`src/rtl/alu_share_arbiter_pkg.sv`:
```
// alu_share_arbiter_pkg: shared ALU opcode encoding, width defaults and arbiter FSM states
package alu_share_arbiter_pkg;
  localparam int XLEN_DEF = 32;
  localparam int OPW_DEF = 5;
  localparam logic [4:0] ALU_ADD = 5'd0;
  localparam logic [4:0] ALU_SUB = 5'd1;
  localparam logic [4:0] ALU_AND = 5'd2;
  localparam logic [4:0] ALU_OR = 5'd3;
  localparam logic [4:0] ALU_XOR = 5'd4;
  localparam logic [4:0] ALU_SLT = 5'd5;
  localparam logic [4:0] ALU_SLTU = 5'd6;
  localparam logic [4:0] ALU_SLL = 5'd7;
  localparam logic [4:0] ALU_SRL = 5'd8;
  localparam logic [4:0] ALU_SRA = 5'd9;
  localparam logic [4:0] ALU_NOR = 5'd10;
  localparam logic [4:0] ALU_PASSB = 5'd11;
  typedef enum logic {IDLE = 1'b0, RESP = 1'b1} state_t;
endpackage

```
`src/rtl/ALU32Bit.sv`:
```
// ALU32Bit: combinational 32-bit ALU decoding the shared ALUOp encoding
module ALU32Bit
  import alu_share_arbiter_pkg::*;
(
  input  logic [4:0]  op,
  input  logic [31:0] a,
  input  logic [31:0] b,
  output logic [31:0] y
);
  always_comb begin
    case (op)
      ALU_ADD:   y = a + b;
      ALU_SUB:   y = a - b;
      ALU_AND:   y = a & b;
      ALU_OR:    y = a | b;
      ALU_XOR:   y = a ^ b;
      ALU_SLT:   y = {31'd0, $signed(a) < $signed(b)};
      ALU_SLTU:  y = {31'd0, a < b};
      ALU_SLL:   y = a << b[4:0];
      ALU_SRL:   y = a >> b[4:0];
      ALU_SRA:   y = 32'($signed(a) >>> b[4:0]);
      ALU_NOR:   y = ~(a | b);
      ALU_PASSB: y = b;
      default:   y = '0;
    endcase
  end
endmodule

```
`src/rtl/alu_share_arbiter_rr_arb2.sv`:
```
// alu_share_arbiter_rr_arb2: two-way round-robin grant, ties go to the port not granted last
module alu_share_arbiter_rr_arb2 (
  input  logic       clk,
  input  logic       rst_n,
  input  logic [1:0] req,
  input  logic       advance,
  output logic [1:0] gnt
);
  logic last_q;
  always_comb gnt = (req == 2'b11) ? (last_q ? 2'b01 : 2'b10) : req;
  always_ff @(posedge clk) begin
    if (!rst_n) last_q <= 1'b1;
    else if (advance) last_q <= gnt[1];
  end
endmodule

```
`src/rtl/alu_share_arbiter.sv`:
```
// alu_share_arbiter: shares one ALU32Bit between two valid/ready requesters with a registered result
module alu_share_arbiter
  import alu_share_arbiter_pkg::*;
#(
  parameter int XLEN = XLEN_DEF,
  parameter int OPW = OPW_DEF,
  parameter int CNTW = 16
) (
  input  logic            clk,
  input  logic            rst_n,
  input  logic            p0_req_valid,
  output logic            p0_req_ready,
  input  logic [XLEN-1:0] p0_a,
  input  logic [XLEN-1:0] p0_b,
  input  logic [OPW-1:0]  p0_op,
  output logic            p0_rsp_valid,
  input  logic            p0_rsp_ready,
  output logic [XLEN-1:0] p0_result,
  input  logic            p1_req_valid,
  output logic            p1_req_ready,
  input  logic [XLEN-1:0] p1_a,
  input  logic [XLEN-1:0] p1_b,
  input  logic [OPW-1:0]  p1_op,
  output logic            p1_rsp_valid,
  input  logic            p1_rsp_ready,
  output logic [XLEN-1:0] p1_result,
  output logic            busy,
  output logic [CNTW-1:0] op_count
);
  state_t state_q, state_d;
  logic owner_q, retire, open;
  logic [1:0] gnt;
  logic [XLEN-1:0] result_q, alu_a, alu_b, alu_y;
  logic [OPW-1:0] alu_op;
  logic [CNTW-1:0] cnt_q;
  always_comb begin
    retire = (state_q == RESP) & (owner_q ? p1_rsp_ready : p0_rsp_ready);
    open = (state_q == IDLE) | retire;
    alu_a = gnt[0] ? p0_a : gnt[1] ? p1_a : '0;
    alu_b = gnt[0] ? p0_b : gnt[1] ? p1_b : '0;
    alu_op = gnt[0] ? p0_op : gnt[1] ? p1_op : '0;
    state_d = (|gnt) ? RESP : retire ? IDLE : state_q;
  end
  alu_share_arbiter_rr_arb2 u_arb (
    .clk(clk),
    .rst_n(rst_n),
    .req({p1_req_valid, p0_req_valid} & {2{open}}),
    .advance(|gnt),
    .gnt(gnt)
  );
  ALU32Bit u_alu (
    .op(alu_op),
    .a(alu_a),
    .b(alu_b),
    .y(alu_y)
  );
  always_ff @(posedge clk) begin
    if (!rst_n) begin
      state_q <= IDLE;
      owner_q <= 1'b0;
      result_q <= '0;
      cnt_q <= '0;
    end else begin
      state_q <= state_d;
      if (|gnt) begin
        owner_q <= gnt[1];
        result_q <= alu_y;
      end
      if (retire && cnt_q != '1) cnt_q <= cnt_q + 1'b1;
    end
  end
  always_comb begin
    p0_req_ready = gnt[0];
    p1_req_ready = gnt[1];
    p0_rsp_valid = (state_q == RESP) & ~owner_q;
    p1_rsp_valid = (state_q == RESP) & owner_q;
    p0_result = p0_rsp_valid ? result_q : '0;
    p1_result = p1_rsp_valid ? result_q : '0;
    busy = (state_q == RESP);
    op_count = cnt_q;
  end
endmodule

```
`config.mk`:
```
export PLATFORM = asap7
export DESIGN_NAME = alu_share_arbiter
export DESIGN_NICKNAME = d
export VERILOG_FILES = /design/src/rtl/alu_share_arbiter_pkg.sv /design/src/rtl/ALU32Bit.sv /design/src/rtl/alu_share_arbiter_rr_arb2.sv /design/src/rtl/alu_share_arbiter.sv
export SDC_FILE = /design/constraint.sdc
export NUM_CORES = 1
export LEC_CHECK = 0
export BUFFER_PORTS_ARGS = -buffer_cell BUFx2_ASAP7_75t_R
export CELL_PAD_IN_SITES_DETAIL_PLACEMENT = 1
export CELL_PAD_IN_SITES_GLOBAL_PLACEMENT = 1
export CORE_UTILIZATION = 51
export CORNER = BC
export CTS_BUF_LIST = BUFx4_ASAP7_75t_R BUFx8_ASAP7_75t_R
export DETAILED_ROUTE_END_ITERATION = 10
export MAX_ROUTING_LAYER = M5
export PLACE_DENSITY_LB_ADDON = 0.1
export SLEW_MARGIN = 10
export SYNTH_ARGS = -nofsm -noshare
export SYNTH_HDL_FRONTEND = slang
export SYNTH_SLANG_ARGS = --single-unit
```
`constraint.sdc`:
```
# times in ps, capacitances in fF
create_clock -name clk -period 1431 [get_ports clk]
set_input_delay 286.2 -clock clk [delete_from_list [all_inputs] [get_ports clk]]
set_output_delay 286.2 -clock clk [all_outputs]
set_load 2 [all_outputs]
```
==> metrics.md, run 1 <==
| Metric | Value |
|---|---|
| Outcome | completed |
| Dpl ws | 579.9 ps |
| Vias in the first global route | 21800 |
| Final HPWL from detailed placement | 7956 um |
| Post-synthesis cell count | 2313 |
| Final ANT Viol Nets | 0 |
| Core box area | 481.8 um2 |
| Final WS setup | 558.0 ps |
| Final setup TNS | 0 ps |
| Max VDD drop | 0.001828 V |
| Number of synthesized register bits | between 50 and 60 |
| Starting Density | 0.5170 |
| Cts repair resizes | 0 |
| I/O Pins | 229 |
| Clock Tree Buf Depth | 2 |
| Starting DRT DRC Count | 856 |
| Synth area leaders | OA211x2 (9.1%), AO21x1 (7.9%), OA21x2 (6.9%) |
| Clk slew on worst S/H paths | 15 ps |
| Fmax | 1145 MHz |
| Yosys top cell area share | 0.09084 |
| Synth cell count leaders | AO21x1 (226), OA211x2 (194), BUFx2 (177) |
| Die width | between 20 and 25 um |
| Routed wire length | 9949 um |
| Worst Path Max Fanout | 53 |
| Critical path arrival | 587 ps |
| Post-synth cell types | 46 |
| Syn Nets | roughly 2500 |
| Root Buffer | BUFx8 |
| CP startpoint kind | input port |
| Critical path, cell by cell | BUFx2 -> AND2x2 -> AO211x2 -> BUFx3 -> BUFx3 -> AND2x2 -> BUFx2 |
| Worst Skew | about 3.6 ps |
| Final Hold Slack | between 30 and 40 ps |
| Cell area power density | 2231 nW/um2 |
| Share of layout cells above drive strength 1 | 0.4310 |
| Post-synth ARST share | 0 |
| GR Util All Layers | 0.2539 |
| Worst min-delay path category | flop to flop |
| First-pass GRT wire length | 13880 um |
| Tcrit/Tclk final | 0.6101 |
| Worst-margin pin slew | 257.4 ps |
| Most numerous cell in the Yosys netlist | AO21x1 |
| Top FF cell, synth | DFFHQNx1 |
| Fin util | 0.5328 |
| WL/cell | 3.964 um |
| Fin nets | 2492 |
| Final hold violation count | 0 |
| CTS HTree Levels | 2 |
| Clock Latency Late Sink | 41 ps |
| Critical path class | input port to primary output |
| Syn_area_per_cell | 0.1077 um2 |
| # Max-Cap Violations | 0 |
| Tot Pwr | 0.5727 mW |
| Yosys top cell by area | OA211x2 |
| # hold bufs at CTS | 0 |
| Seq/Total Area, Yosys | 0.05970 |
| Slew HR | 0.1957 |
| Die extent in y | 24.10 um |
| Area Overhead vs Synth | 3.061% |
| Ant diodes | 0 |
| WP data required | 1145 ps |
| Lkg Pwr | 169.8 nW |
| Pre-Repair DR Iteration Count | 5 |
| Pin count of the biggest net entering global routing | roughly 110 |
| Setup Buffers After CTS | 0 |
| CTS tree | done |
| Row count | between 80 and 90 |
| Gpl congestion | between 0.7 and 0.8 |
| CTS Sinks | 51 |
| Max incr delay on CP | about 64 ps |
| Unrepaired setup endpoints after global routing | no |
| Final min period | approximately 870 ps |
| Mapped cell area | 249.1 um2 |
| PortBufs | 228 |
| Global route total overflow | 0 |
| Syn. warnings | 1 |
| Drc violations | 0 |
| CTS buffer count | 5 |
| Slowest-stage cell, CP | BUFx3 |
| Via density | 10.02 |
| Routed vias | between 20000 and 30000 |
| Final Setup Violations | 0 |
| Die Area | 580.8 um2 |
| CP endpoint kind | primary output |
| Max-slew violation count | 0 |
## power by group
part	internal [mW]	switching (mW)
Combinational	0.207	0.257
Clock	0.0186	0.0195
Sequential	0.0629	0.00754
## layout make-up
type | instances | area, um2
Clock buffer | 6 | 0.9769
Clock inverter | 2 | 0.3937
Fill cell | 3726 | 225.1
Inverter | 105 | 4.651
Multi-Input combinational cell | 1942 | 213.1
Sequential cell | 51 | 14.87
Tap cell | 162 | 4.724
Timing Repair Buffer | 242 | 18.02
## per-stage QoR
step	area, um2	std cells
final	256.7	2510
after global routing	256.7	2510
after CTS	256.7	2510
after detailed placement	255.4	2502
after global placement	255.4	2502
after floorplan	249.1	2313
## cell families (layout without fill, tap and decap cells)
| family | after synthesis | after routing | share of synthesized area |
|---|---|---|---|
| compound gates | 962 | 962 | 0.4632 |
| xor+xnor | 92 | 92 | 0.05923 |
| flops | 51 | 51 | 0.05970 |
| simple gates | 841 | 841 | 0.3079 |
| fa+ha+maj | 47 | 47 | 0.02505 |
| buf+inv | 320 | 355 | 0.08487 |
## worst max-delay path, delay by kind of cell
family | cells | cell delay [ps]
buffers and inverters | 4 | 141
AND/OR/NAND/NOR | 2 | 60
AO/OA/AOI/OAI | 1 | 35
## state kept, by name (all words and copies together), names as in the netlist
register      count
result_q         32
u_arb.last_q      1
owner_q           1
busy              1
op_count         16
## metal layers
metal  global-route usage  vias up  wire [um]
M1                      -     8729          -
M2                 0.4487    13480       3352
M6                      -        0          0
M3                 0.3625     2648       4362
M5                0.05492        0        470
M4                0.08988      304       1765
M7                      -        -          0
## final timing paths
path | startpoint | to | slack (ps) | depth (start not counted)
worst min-delay path | op_count[15] | op_count[15] | 40 | 1
worst max register to register | owner_q | result_q[19] | 796 | 13
worst max-delay path | p0_rsp_ready | p0_req_ready | 558 | 7
worst min register to register | op_count[15] | op_count[15] | 40 | 1
## cell usage in the layout, fill, tap and decap left out, types with 4 or more instances in the layout
| cell type | n |
|---|---|
| BUFx8 | 5 |
| AOI21x1 | 61 |
| AO31x2 | 21 |
| AND4x1 | 37 |
| AO32x1 | 30 |
| NOR2x1 | 119 |
| AO22x1 | 14 |
| NAND3x1 | 10 |
| AND2x2 | 139 |
| OAI22x1 | 6 |
| MAJx2 | 46 |
| OR5x1 | 9 |
| AND3x1 | 151 |
| XNOR2x2 | 67 |
| XOR2x2 | 25 |
| OA21x2 | 168 |
| BUFx3 | 11 |
| AO211x2 | 16 |
| OA222x2 | 5 |
| OA31x2 | 8 |
| OR2x2 | 54 |
| BUFx2 | 228 |
| OA33x2 | 4 |
| INVx1 | 102 |
| DFFHQNx1 | 51 |
| AOI211x1 | 39 |
| AND5x1 | 4 |
| OR3x1 | 114 |
| OAI21x1 | 73 |
| AOI22x1 | 11 |
| AOI221x1 | 15 |
| OA211x2 | 194 |
| NAND2x1 | 157 |
| AO221x1 | 60 |
| NOR3x1 | 13 |
| AO21x1 | 226 |
| OR4x1 | 33 |
No activity file was read; power rests on OpenSTA's default activity.
==> inputs of run 2 (changes only) <==
--- a/config.mk
+++ b/config.mk
@@ -8,7 +8,7 @@
 export BUFFER_PORTS_ARGS = -buffer_cell BUFx2_ASAP7_75t_R
 export CELL_PAD_IN_SITES_DETAIL_PLACEMENT = 1
 export CELL_PAD_IN_SITES_GLOBAL_PLACEMENT = 1
-export CORE_UTILIZATION = 51
+export CORE_UTILIZATION = 47
 export CORNER = BC
 export CTS_BUF_LIST = BUFx4_ASAP7_75t_R BUFx8_ASAP7_75t_R
 export DETAILED_ROUTE_END_ITERATION = 10
==> constraint.sdc (replaced) <==
# times in ps, capacitances in fF
create_clock -name clk -period 860 [get_ports clk]
set_input_delay 172 -clock clk [delete_from_list [all_inputs] [get_ports clk]]
set_output_delay 172 -clock clk [all_outputs]
set_load 2 [all_outputs]
==> run 2 against run 1 <==
  * Flip-flop and latch count unchanged
  * Global-route usage decreased by 0.86 points
  * Highest routed layer unchanged
  * Combinational power is 67% higher
  * Largest power group unchanged
==> metrics.md, run 2 (same netlist as run 1, synthesis figures left out) <==
| Metric | Value |
|---|---|
| Pin count of the biggest net entering global routing | 122 (+14%) |
| Slowest-stage cell, CP | OAI21x1 |
| Starting Density | 0.4786 (-0.03840) |
| Max VDD drop | 0.001366 V (-25%) |
| Pre-Repair DR Iteration Count | 4 (-1) |
| Fillcell total | 3899 (+4.6%) |
| M3 WL | 4536 um (+4.0%) |
| Slew HR | 0.08565 (-0.1100) |
| # hold bufs at CTS | 0 (unchanged) |
| GR Util All Layers | 0.2452 (-0.008649) |
| Max incr delay on CP | 117 ps (+53 ps) |
| WP buf/inv | 2 (-2) |
| Critical path class | input port to flop |
| Core box area | 520.5 um2 (+8.0%) |
| Most common cell after layout, fill and taps aside | BUFx2 |
| CTS HTree Levels | 2 (unchanged) |
| Routed wire length | 10190 um (+2.4%) |
| I/O Pins | 229 (unchanged) |
| R2R Path End | result_q[13] |
| Critical path, cell by cell | BUFx2 -> AND2x2 -> AO211x2 -> BUFx6f -> OAI21x1 -> NAND2x1 -> OR5x1 -> AND3x1 -> NAND2x1 -> OR4x1 -> AO221x1 -> OA211x2 |
| Fin util | 0.4952 (-0.03756) |
| CP endpoint kind | flop |
| Drc violations | 0 (unchanged) |
| Biggest register | result_q |
| Fin nets | 2498 (+0.24%) |
| CTS tree | done |
| # Max-Cap Violations | 0 (unchanged) |
| Critical path arrival | 691 ps (+104 ps) |
| Share of power burned in registers | 0.122 (about the same) |
| Final Setup Violations | 0 (unchanged) |
| Area Overhead vs Synth | 3.483% |
| Hold Crit Start | op_count[15] |
| Row count | 84 (+3.7%) |
| Routed length on M4 | 1670 um (-5.4%) |
| Gpl congestion | 0.8172 (+6.5%) |
| Max Used Layer | M5 |
| Most used cell along the critical path | NAND2x1 |
| Vias in the first global route | 21680 (-0.53%) |
| Most frequent cells in the layout | BUFx2 (228), AO21x1 (226), OA211x2 (194) |
| Setup Buffers After CTS | 0 (unchanged) |
| FF/Latch Area | 14.87 um2 (unchanged) |
| Outcome | completed |
| Starting DRT DRC Count | 826 (-3.5%) |
| CTS buffer count | 5 (unchanged) |
| Die width | 25.02 um (+3.8%) |
| Final min period | 652.2 ps |
| Delay-heaviest family, CP | compound AO/OA/AOI/OAI gates |
| Area of the multi-input gates | 213.1 um2 (unchanged) |
| Cts repair resizes | 0 (unchanged) |
| Hold path endpoint | op_count[15] |
| CTS Sinks | 51 (unchanged) |
| M2 WL | 3502 um (+4.5%) |
| Unrepaired setup endpoints after global routing | no |
| Tcrit/Tclk final | 0.7584 |
| Worst R2R Path Depth | 11 (-2) |
| Fmax | between 1500 and 2000 MHz |
| Clk slew on worst S/H paths | 17 ps (+2 ps) |
| Switching Fraction | 0.5014 (+0.005526) |
| WL/cell | 4.038 um (+1.9%) |
| Ant diodes | 0 (unchanged) |
| Die Area | 626.1 um2 (+7.8%) |
| Global route total overflow | 0 (unchanged) |
| NetSw | 0.4799 mW (+69%) |
| Worst-margin pin slew | 292.6 ps (+35.21 ps) |
| Worst min-delay path category | flop to flop |
| Critical R2R Launch | owner_q |
| Share of layout cells above drive strength 1 | 0.4325 (+0.001450) |
| Lkg Pwr | 170.5 nW (+0.36%) |
| Via density | 10.04 (+0.14%) |
| P_int | 0.4770 mW (+65%) |
| Worst Skew | 6.633 ps (+3.040 ps) |
| CP startpoint kind | input port |
| Routed vias | 25320 (+0.62%) |
| Clock power frac | 0.070 (+0.004) |
| Worst Path Max Fanout | 95 (+79%) |
| Hold Path Stages | 1 (unchanged) |
| Crit path depth | 12 (+5) |
| Final HPWL from detailed placement | 8228 um (+3.4%) |
| Cell area power density | 3713 nW/um2 (+66%) |
| Clock Tree Buf Depth | 2 (unchanged) |
| WP data required | 899 ps (-246 ps) |
| Max reg flops | 32 (unchanged) |
| Final ANT Viol Nets | 0 (unchanged) |
| PortBufs | 228 (unchanged) |
| First-pass GRT wire length | 14130 um (+1.7%) |
| Logic pwr share | 0.807 (-0.003) |
| Final setup TNS | 0 ps (unchanged) |
| Die extent in y | 25.02 um (+3.8%) |
| Final hold violation count | 0 (unchanged) |
| Root Buffer | BUFx8 |
| Clock Latency Late Sink | 45 ps (+4 ps) |
| R2R setup slack | 248 ps (-549 ps) |
| Max-slew violation count | 0 (unchanged) |
## run 2: power by group through the flow
| stage | Clock, mW | Combinational (mW) | Sequential [mW] |
|---|---|---|---|
| after floorplan | 0 | 0.638 | 0.118 |
| after global placement | 0 | 0.747 | 0.120 |
| after detailed placement | 0 | 0.753 | 0.120 |
| after CTS | 0.0670 | 0.753 | 0.117 |
| after global routing | 0.0697 | 0.786 | 0.118 |
| final | 0.0674 | 0.773 | 0.117 |
## run 2: layout make-up
cell class	count	area share
Clock inverter	3	0.002828
Multi-Input combinational cell	1942	0.8266
Tap cell	168	0.01900
Inverter	105	0.01804
Timing Repair Buffer	248	0.07240
Clock buffer	5	0.003394
Sequential cell	51	0.05769
## run 2: worst register-to-register path, delay by kind of cell (launching register included)
| family | cells | stage delay, ps |
|---|---|---|
| AND/OR/NAND/NOR | 5 | 172 |
| flip-flops | 1 | 74 |
| AO/OA/AOI/OAI | 4 | 280 |
| buffers and inverters | 2 | 79 |
## run 2: through the flow
step | std cells | worst slack, ps | hold slack (ps) | power [mW] | instance area, um2
after floorplan | 2313 | 293.4 | 36.94 | 0.7557 | 249.1
after global placement | 2514 | 202.3 | 38.34 | 0.8672 | 256.2
after detailed placement | 2514 | 198.5 | 39.08 | 0.8728 | 256.2
after CTS | 2522 | 240.3 | 39.59 | 0.9374 | 257.8
after global routing | 2522 | 215.9 | 41.39 | 0.9731 | 257.8
final | 2522 | 207.8 | 39.73 | 0.9571 | 257.8
## run 2: routing by layer
metal,global-route usage,vias to the layer above
M2,0.4310,13810
M3,0.3543,2475
M4,0.08239,289
M1,-,8741
M7,-,-
M5,0.05402,0
M6,-,0
## run 2: worst max-delay path by stage
stage / from / to
after floorplan: p0_rsp_ready / result_q[22]
after global placement: p0_req_valid / result_q[26]
after detailed placement: p0_req_valid / result_q[26]
after CTS: p0_req_valid / result_q[22]
after global routing: p0_req_valid / result_q[22]
final: p0_rsp_ready / result_q[13]
==> inputs of run 3 (changes only) <==
--- a/config.mk
+++ b/config.mk
@@ -5,10 +5,11 @@
 export SDC_FILE = /design/constraint.sdc
 export NUM_CORES = 1
 export LEC_CHECK = 0
+export ABC_AREA = 1
 export BUFFER_PORTS_ARGS = -buffer_cell BUFx2_ASAP7_75t_R
 export CELL_PAD_IN_SITES_DETAIL_PLACEMENT = 1
 export CELL_PAD_IN_SITES_GLOBAL_PLACEMENT = 1
-export CORE_UTILIZATION = 47
+export CORE_UTILIZATION = 42
 export CORNER = BC
 export CTS_BUF_LIST = BUFx4_ASAP7_75t_R BUFx8_ASAP7_75t_R
 export DETAILED_ROUTE_END_ITERATION = 10
==> constraint.sdc (replaced) <==
# times in ps, capacitances in fF
create_clock -name clk -period 540 [get_ports clk]
set_input_delay 108 -clock clk [delete_from_list [all_inputs] [get_ports clk]]
set_output_delay 108 -clock clk [all_outputs]
set_load 2 [all_outputs]
==> run 3 against run 2 <==
  * Cell area rose by 2.8%
  * Die area rose by 9.8%
  * Via count fell by 7.3%
  * Worst setup slack got worse by 160 ps
  * Sequential share of layout area fell by 0.15 points
  * Area after synthesis fell by 1.1%
  * Critical path depth rose by 3
  * Clock skew fell by 3.9 ps
  * Clock-buffer cell count did not move
==> metrics.md, run 3 <==
| Metric | Value |
|---|---|
| Outcome | completed |
| I/O Pins | 229 (unchanged) |
| Die Area | 687.4 um2 (+9.8%) |
| CTS buffer count | 5 (unchanged) |
| GR Util All Layers | 0.2236 (-0.02161) |
| Routed wire length | 9942 um (-2.4%) |
| Most common cell after layout, fill and taps aside | NAND2x1 |
| Critical path, cell by cell | NAND2x1 -> AOI21x1 -> NOR2x2 -> BUFx3 -> NAND2x1 -> NAND2x1 -> XOR2x2 -> NAND2x1 -> NOR2x1 -> NAND3x1 -> AOI21x1 -> OAI21x1 -> AND3x1 -> OAI21x1 -> AOI21x1 |
| Slowest-stage cell, CP | DFFHQNx1 |
| Synth cell count leaders | NAND2x1 (409), INVx1 (330), NOR2x1 (281) |
| Routed vias | 23480 (-7.3%) |
| Post-synth cell types | 42 (-8.7%) |
| Syn Nets | 2623 (+6.7%) |
| Row count | 89 (+6.0%) |
| # Max-Cap Violations | 0 (unchanged) |
| WL/cell | 3.522 um (-13%) |
| Seq/Total Area, Yosys | 0.06036 (+0.0006607) |
| FF/Latch Area | 14.87 um2 (unchanged) |
| CP startpoint kind | flop |
| Pre-Repair DR Iteration Count | 4 (unchanged) |
| Clk slew on worst S/H paths | 18 ps (about the same) |
| CTS HTree Levels | 2 (unchanged) |
| Ant diodes | 0 (unchanged) |
| Clock Tree Buf Depth | 2 (unchanged) |
| Post-synthesis cell count | 2478 (+7.1%) |
| Compound-Gate Fraction of Synth Area | 0.4090 (-0.05417) |
| Final setup TNS | 0 ps (unchanged) |
| First-pass GRT wire length | 13840 um (-2.0%) |
| Delay-heaviest family, CP | simple AND/OR/NAND/NOR gates |
| Max incr delay on CP | 78 ps (-39 ps) |
| Max reg flops | 32 (unchanged) |
| Post-synth ARST share | 0 (unchanged) |
| Global route total overflow | 0 (unchanged) |
| Drc violations | 0 (unchanged) |
| Routed length on M4 | 1256 um (-25%) |
| Final min period | 488.9 ps |
| Final hold violation count | 0 (unchanged) |
| Die extent in y | 26.22 um (+4.8%) |
| Cts repair resizes | 0 (unchanged) |
| Starting DRT DRC Count | 339 (-59%) |
| WP data required | 574 ps (-325 ps) |
| Root Buffer | BUFx8 |
| Gpl congestion | 0.8097 (-0.92%) |
| Main combinational cell family by area after synthesis | compound AO/OA/AOI/OAI gates |
| CTS Sinks | 51 (unchanged) |
| Worst min-delay path category | flop to flop |
| Final ANT Viol Nets | 0 (unchanged) |
| Max Used Layer | M5 |
| Fin nets | 2789 (+12%) |
| Core box area | 581.3 um2 (+12%) |
| Number of synthesized register bits | 51 (unchanged) |
| Syn. warnings | 1 (unchanged) |
| Top FF cell, synth | DFFHQNx1 |
| # hold bufs at CTS | 0 (unchanged) |
| Worst Skew | 2.763 ps (-3.870 ps) |
| Starting Density | 0.4238 (-0.05476) |
| Critical path arrival | 523 ps (-168 ps) |
| Fin util | 0.4556 (-0.03961) |
| Tcrit/Tclk final | 0.9053 |
| Die width | 26.22 um (+4.8%) |
| Max-slew violation count | 0 (unchanged) |
| Clock Latency Late Sink | 42 ps (-3 ps) |
| Most numerous cell in the Yosys netlist | NAND2x1 |
| Critical R2R Launch | owner_q |
| Syn_area_per_cell | 0.09942 um2 (-7.7%) |
| Tot Pwr | 1.573 mW (+64%) |
| Setup Buffers After CTS | 0 (unchanged) |
| PortBufs | 228 (unchanged) |
| Synth area leaders | NAND2x1 (15%), AOI21x1 (13%), NOR2x1 (10%) |
| Post-synthesis adder-cell area fraction | 0.007220 (-0.01783) |
| Pin count of the biggest net entering global routing | 55 (-55%) |
| Slew HR | 0.5076 (+0.4220) |
| Final HPWL from detailed placement | 8599 um (+4.5%) |
| Mapped cell area | 246.4 um2 (-1.1%) |
| CP endpoint kind | flop |
| Lkg Pwr | 169.2 nW (-0.74%) |
| Final Setup Violations | 0 (unchanged) |
| Most frequent cells in the layout | NAND2x1 (407), INVx1 (330), NOR2x1 (279) |
| Xor/xnor cell area share of the yosys netlist | 0.02734 (-0.03189) |
| Area of the multi-input gates | 206.6 um2 (-3.0%) |
| Yosys top cell area share | 0.1452 (+0.05438) |
| Unrepaired setup endpoints after global routing | no |
| Via density | 8.316 (-17%) |
| Max VDD drop | 0.002400 V (+76%) |
| Biggest register | result_q |
| CTS tree | done |
| Cell area power density | 5938 nW/um2 (+60%) |
| Fillcell total | 4440 (+14%) |
| Vias in the first global route | 21230 (-2.1%) |
| WP buf/inv | 1 (-1) |
| Share of layout cells above drive strength 1 | 0.2287 (-0.2037) |
| Worst Path Max Fanout | 23 (-76%) |
| M2 WL | 3620 um (+3.4%) |
| Synthesized-area fraction occupied by and/or/nand/nor cells | 0.3941 (+0.08614) |
| Fmax | 2046 MHz |
| Yosys top cell by area | NAND2x1 |
| M3 WL | 4771 um (+5.2%) |
| CP startpoint | owner_q |
| Critical path class | flop to flop |
| Most used cell along the critical path | NAND2x1 |
| Hold Crit Start | op_count[10] |
| Worst-margin pin slew | 157.6 ps (-135.0 ps) |
| Area Overhead vs Synth | 7.510% |
## run 3: cell types whose count changed in the layout (fill, tap and decap cells not counted), moves of 136 or more
cell,previous run,this run
OA211x2,194,6
INVx1,102,330
AOI21x1,61,266
OAI21x1,73,209
NOR2x1,119,279
NAND2x1,157,407
## run 3: final cells by class
cell class                      instances  share of cell area
Multi-Input combinational cell       1967              0.7800
Timing Repair Buffer                  276             0.08147
Inverter                              343             0.05763
Sequential cell                        51             0.05615
Tap cell                              178             0.01960
Clock buffer                            5            0.003303
Clock inverter                          3            0.001816
## run 3: worst reg2reg max path, stage by stage (launching register included)
cell,delay [ps]
DFFHQNx1,78
NAND2x1,32
AOI21x1,33
NOR2x2,38
BUFx3,43
NAND2x1,19
NAND2x1,36
XOR2x2,60
NAND2x1,24
NOR2x1,13
NAND3x1,17
AOI21x1,23
OAI21x1,20
AND3x1,22
OAI21x1,11
AOI21x1,12
## run 3: stage by stage
stage	setup slack (ps)	instances	area, um2	hold WS (ps)
after global placement	24.11	2815	263.5	40.55
after global routing	36.94	2823	264.9	42.97
final	51.15	2823	264.9	41.96
after floorplan	35.45	2478	246.4	38.85
after CTS	54.88	2823	264.9	41.32
after detailed placement	19.71	2815	263.5	41.06
## run 3: power by group
| group | switching, mW | total (mW) | internal [mW] |
|---|---|---|---|
| combinational | 0.866 | 1.28 | 0.418 |
| clock | 0.0641 | 0.110 | 0.0462 |
| sequential | 0.0124 | 0.179 | 0.166 |
| total | 0.942 | 1.57 | 0.630 |
## run 3: cells by family after synthesis
group | Yosys count
flops | 51
xor+xnor | 42
simple gates | 1026
compound gates | 886
fa+ha+maj | 13
buf+inv | 460
## run 3: path summary, 6_finish.rpt
| path | cells after the start | to | slack (ps) |
|---|---|---|---|
| worst max-delay path | 15 | result_q[24] | 51 |
| worst min-delay path | 1 | op_count[10] | 42 |
| worst max register to register | 15 | result_q[24] | 51 |
| worst min register to register | 1 | op_count[10] | 42 |
## run 3: routing by layer
layer / track usage / vias to the layer above
M1: - / 8548
M7: - / -
M2: 0.3822 / 13110
M3: 0.3532 / 1621
M6: - / 0
M4: 0.06375 / 199
M5: 0.03385 / 0
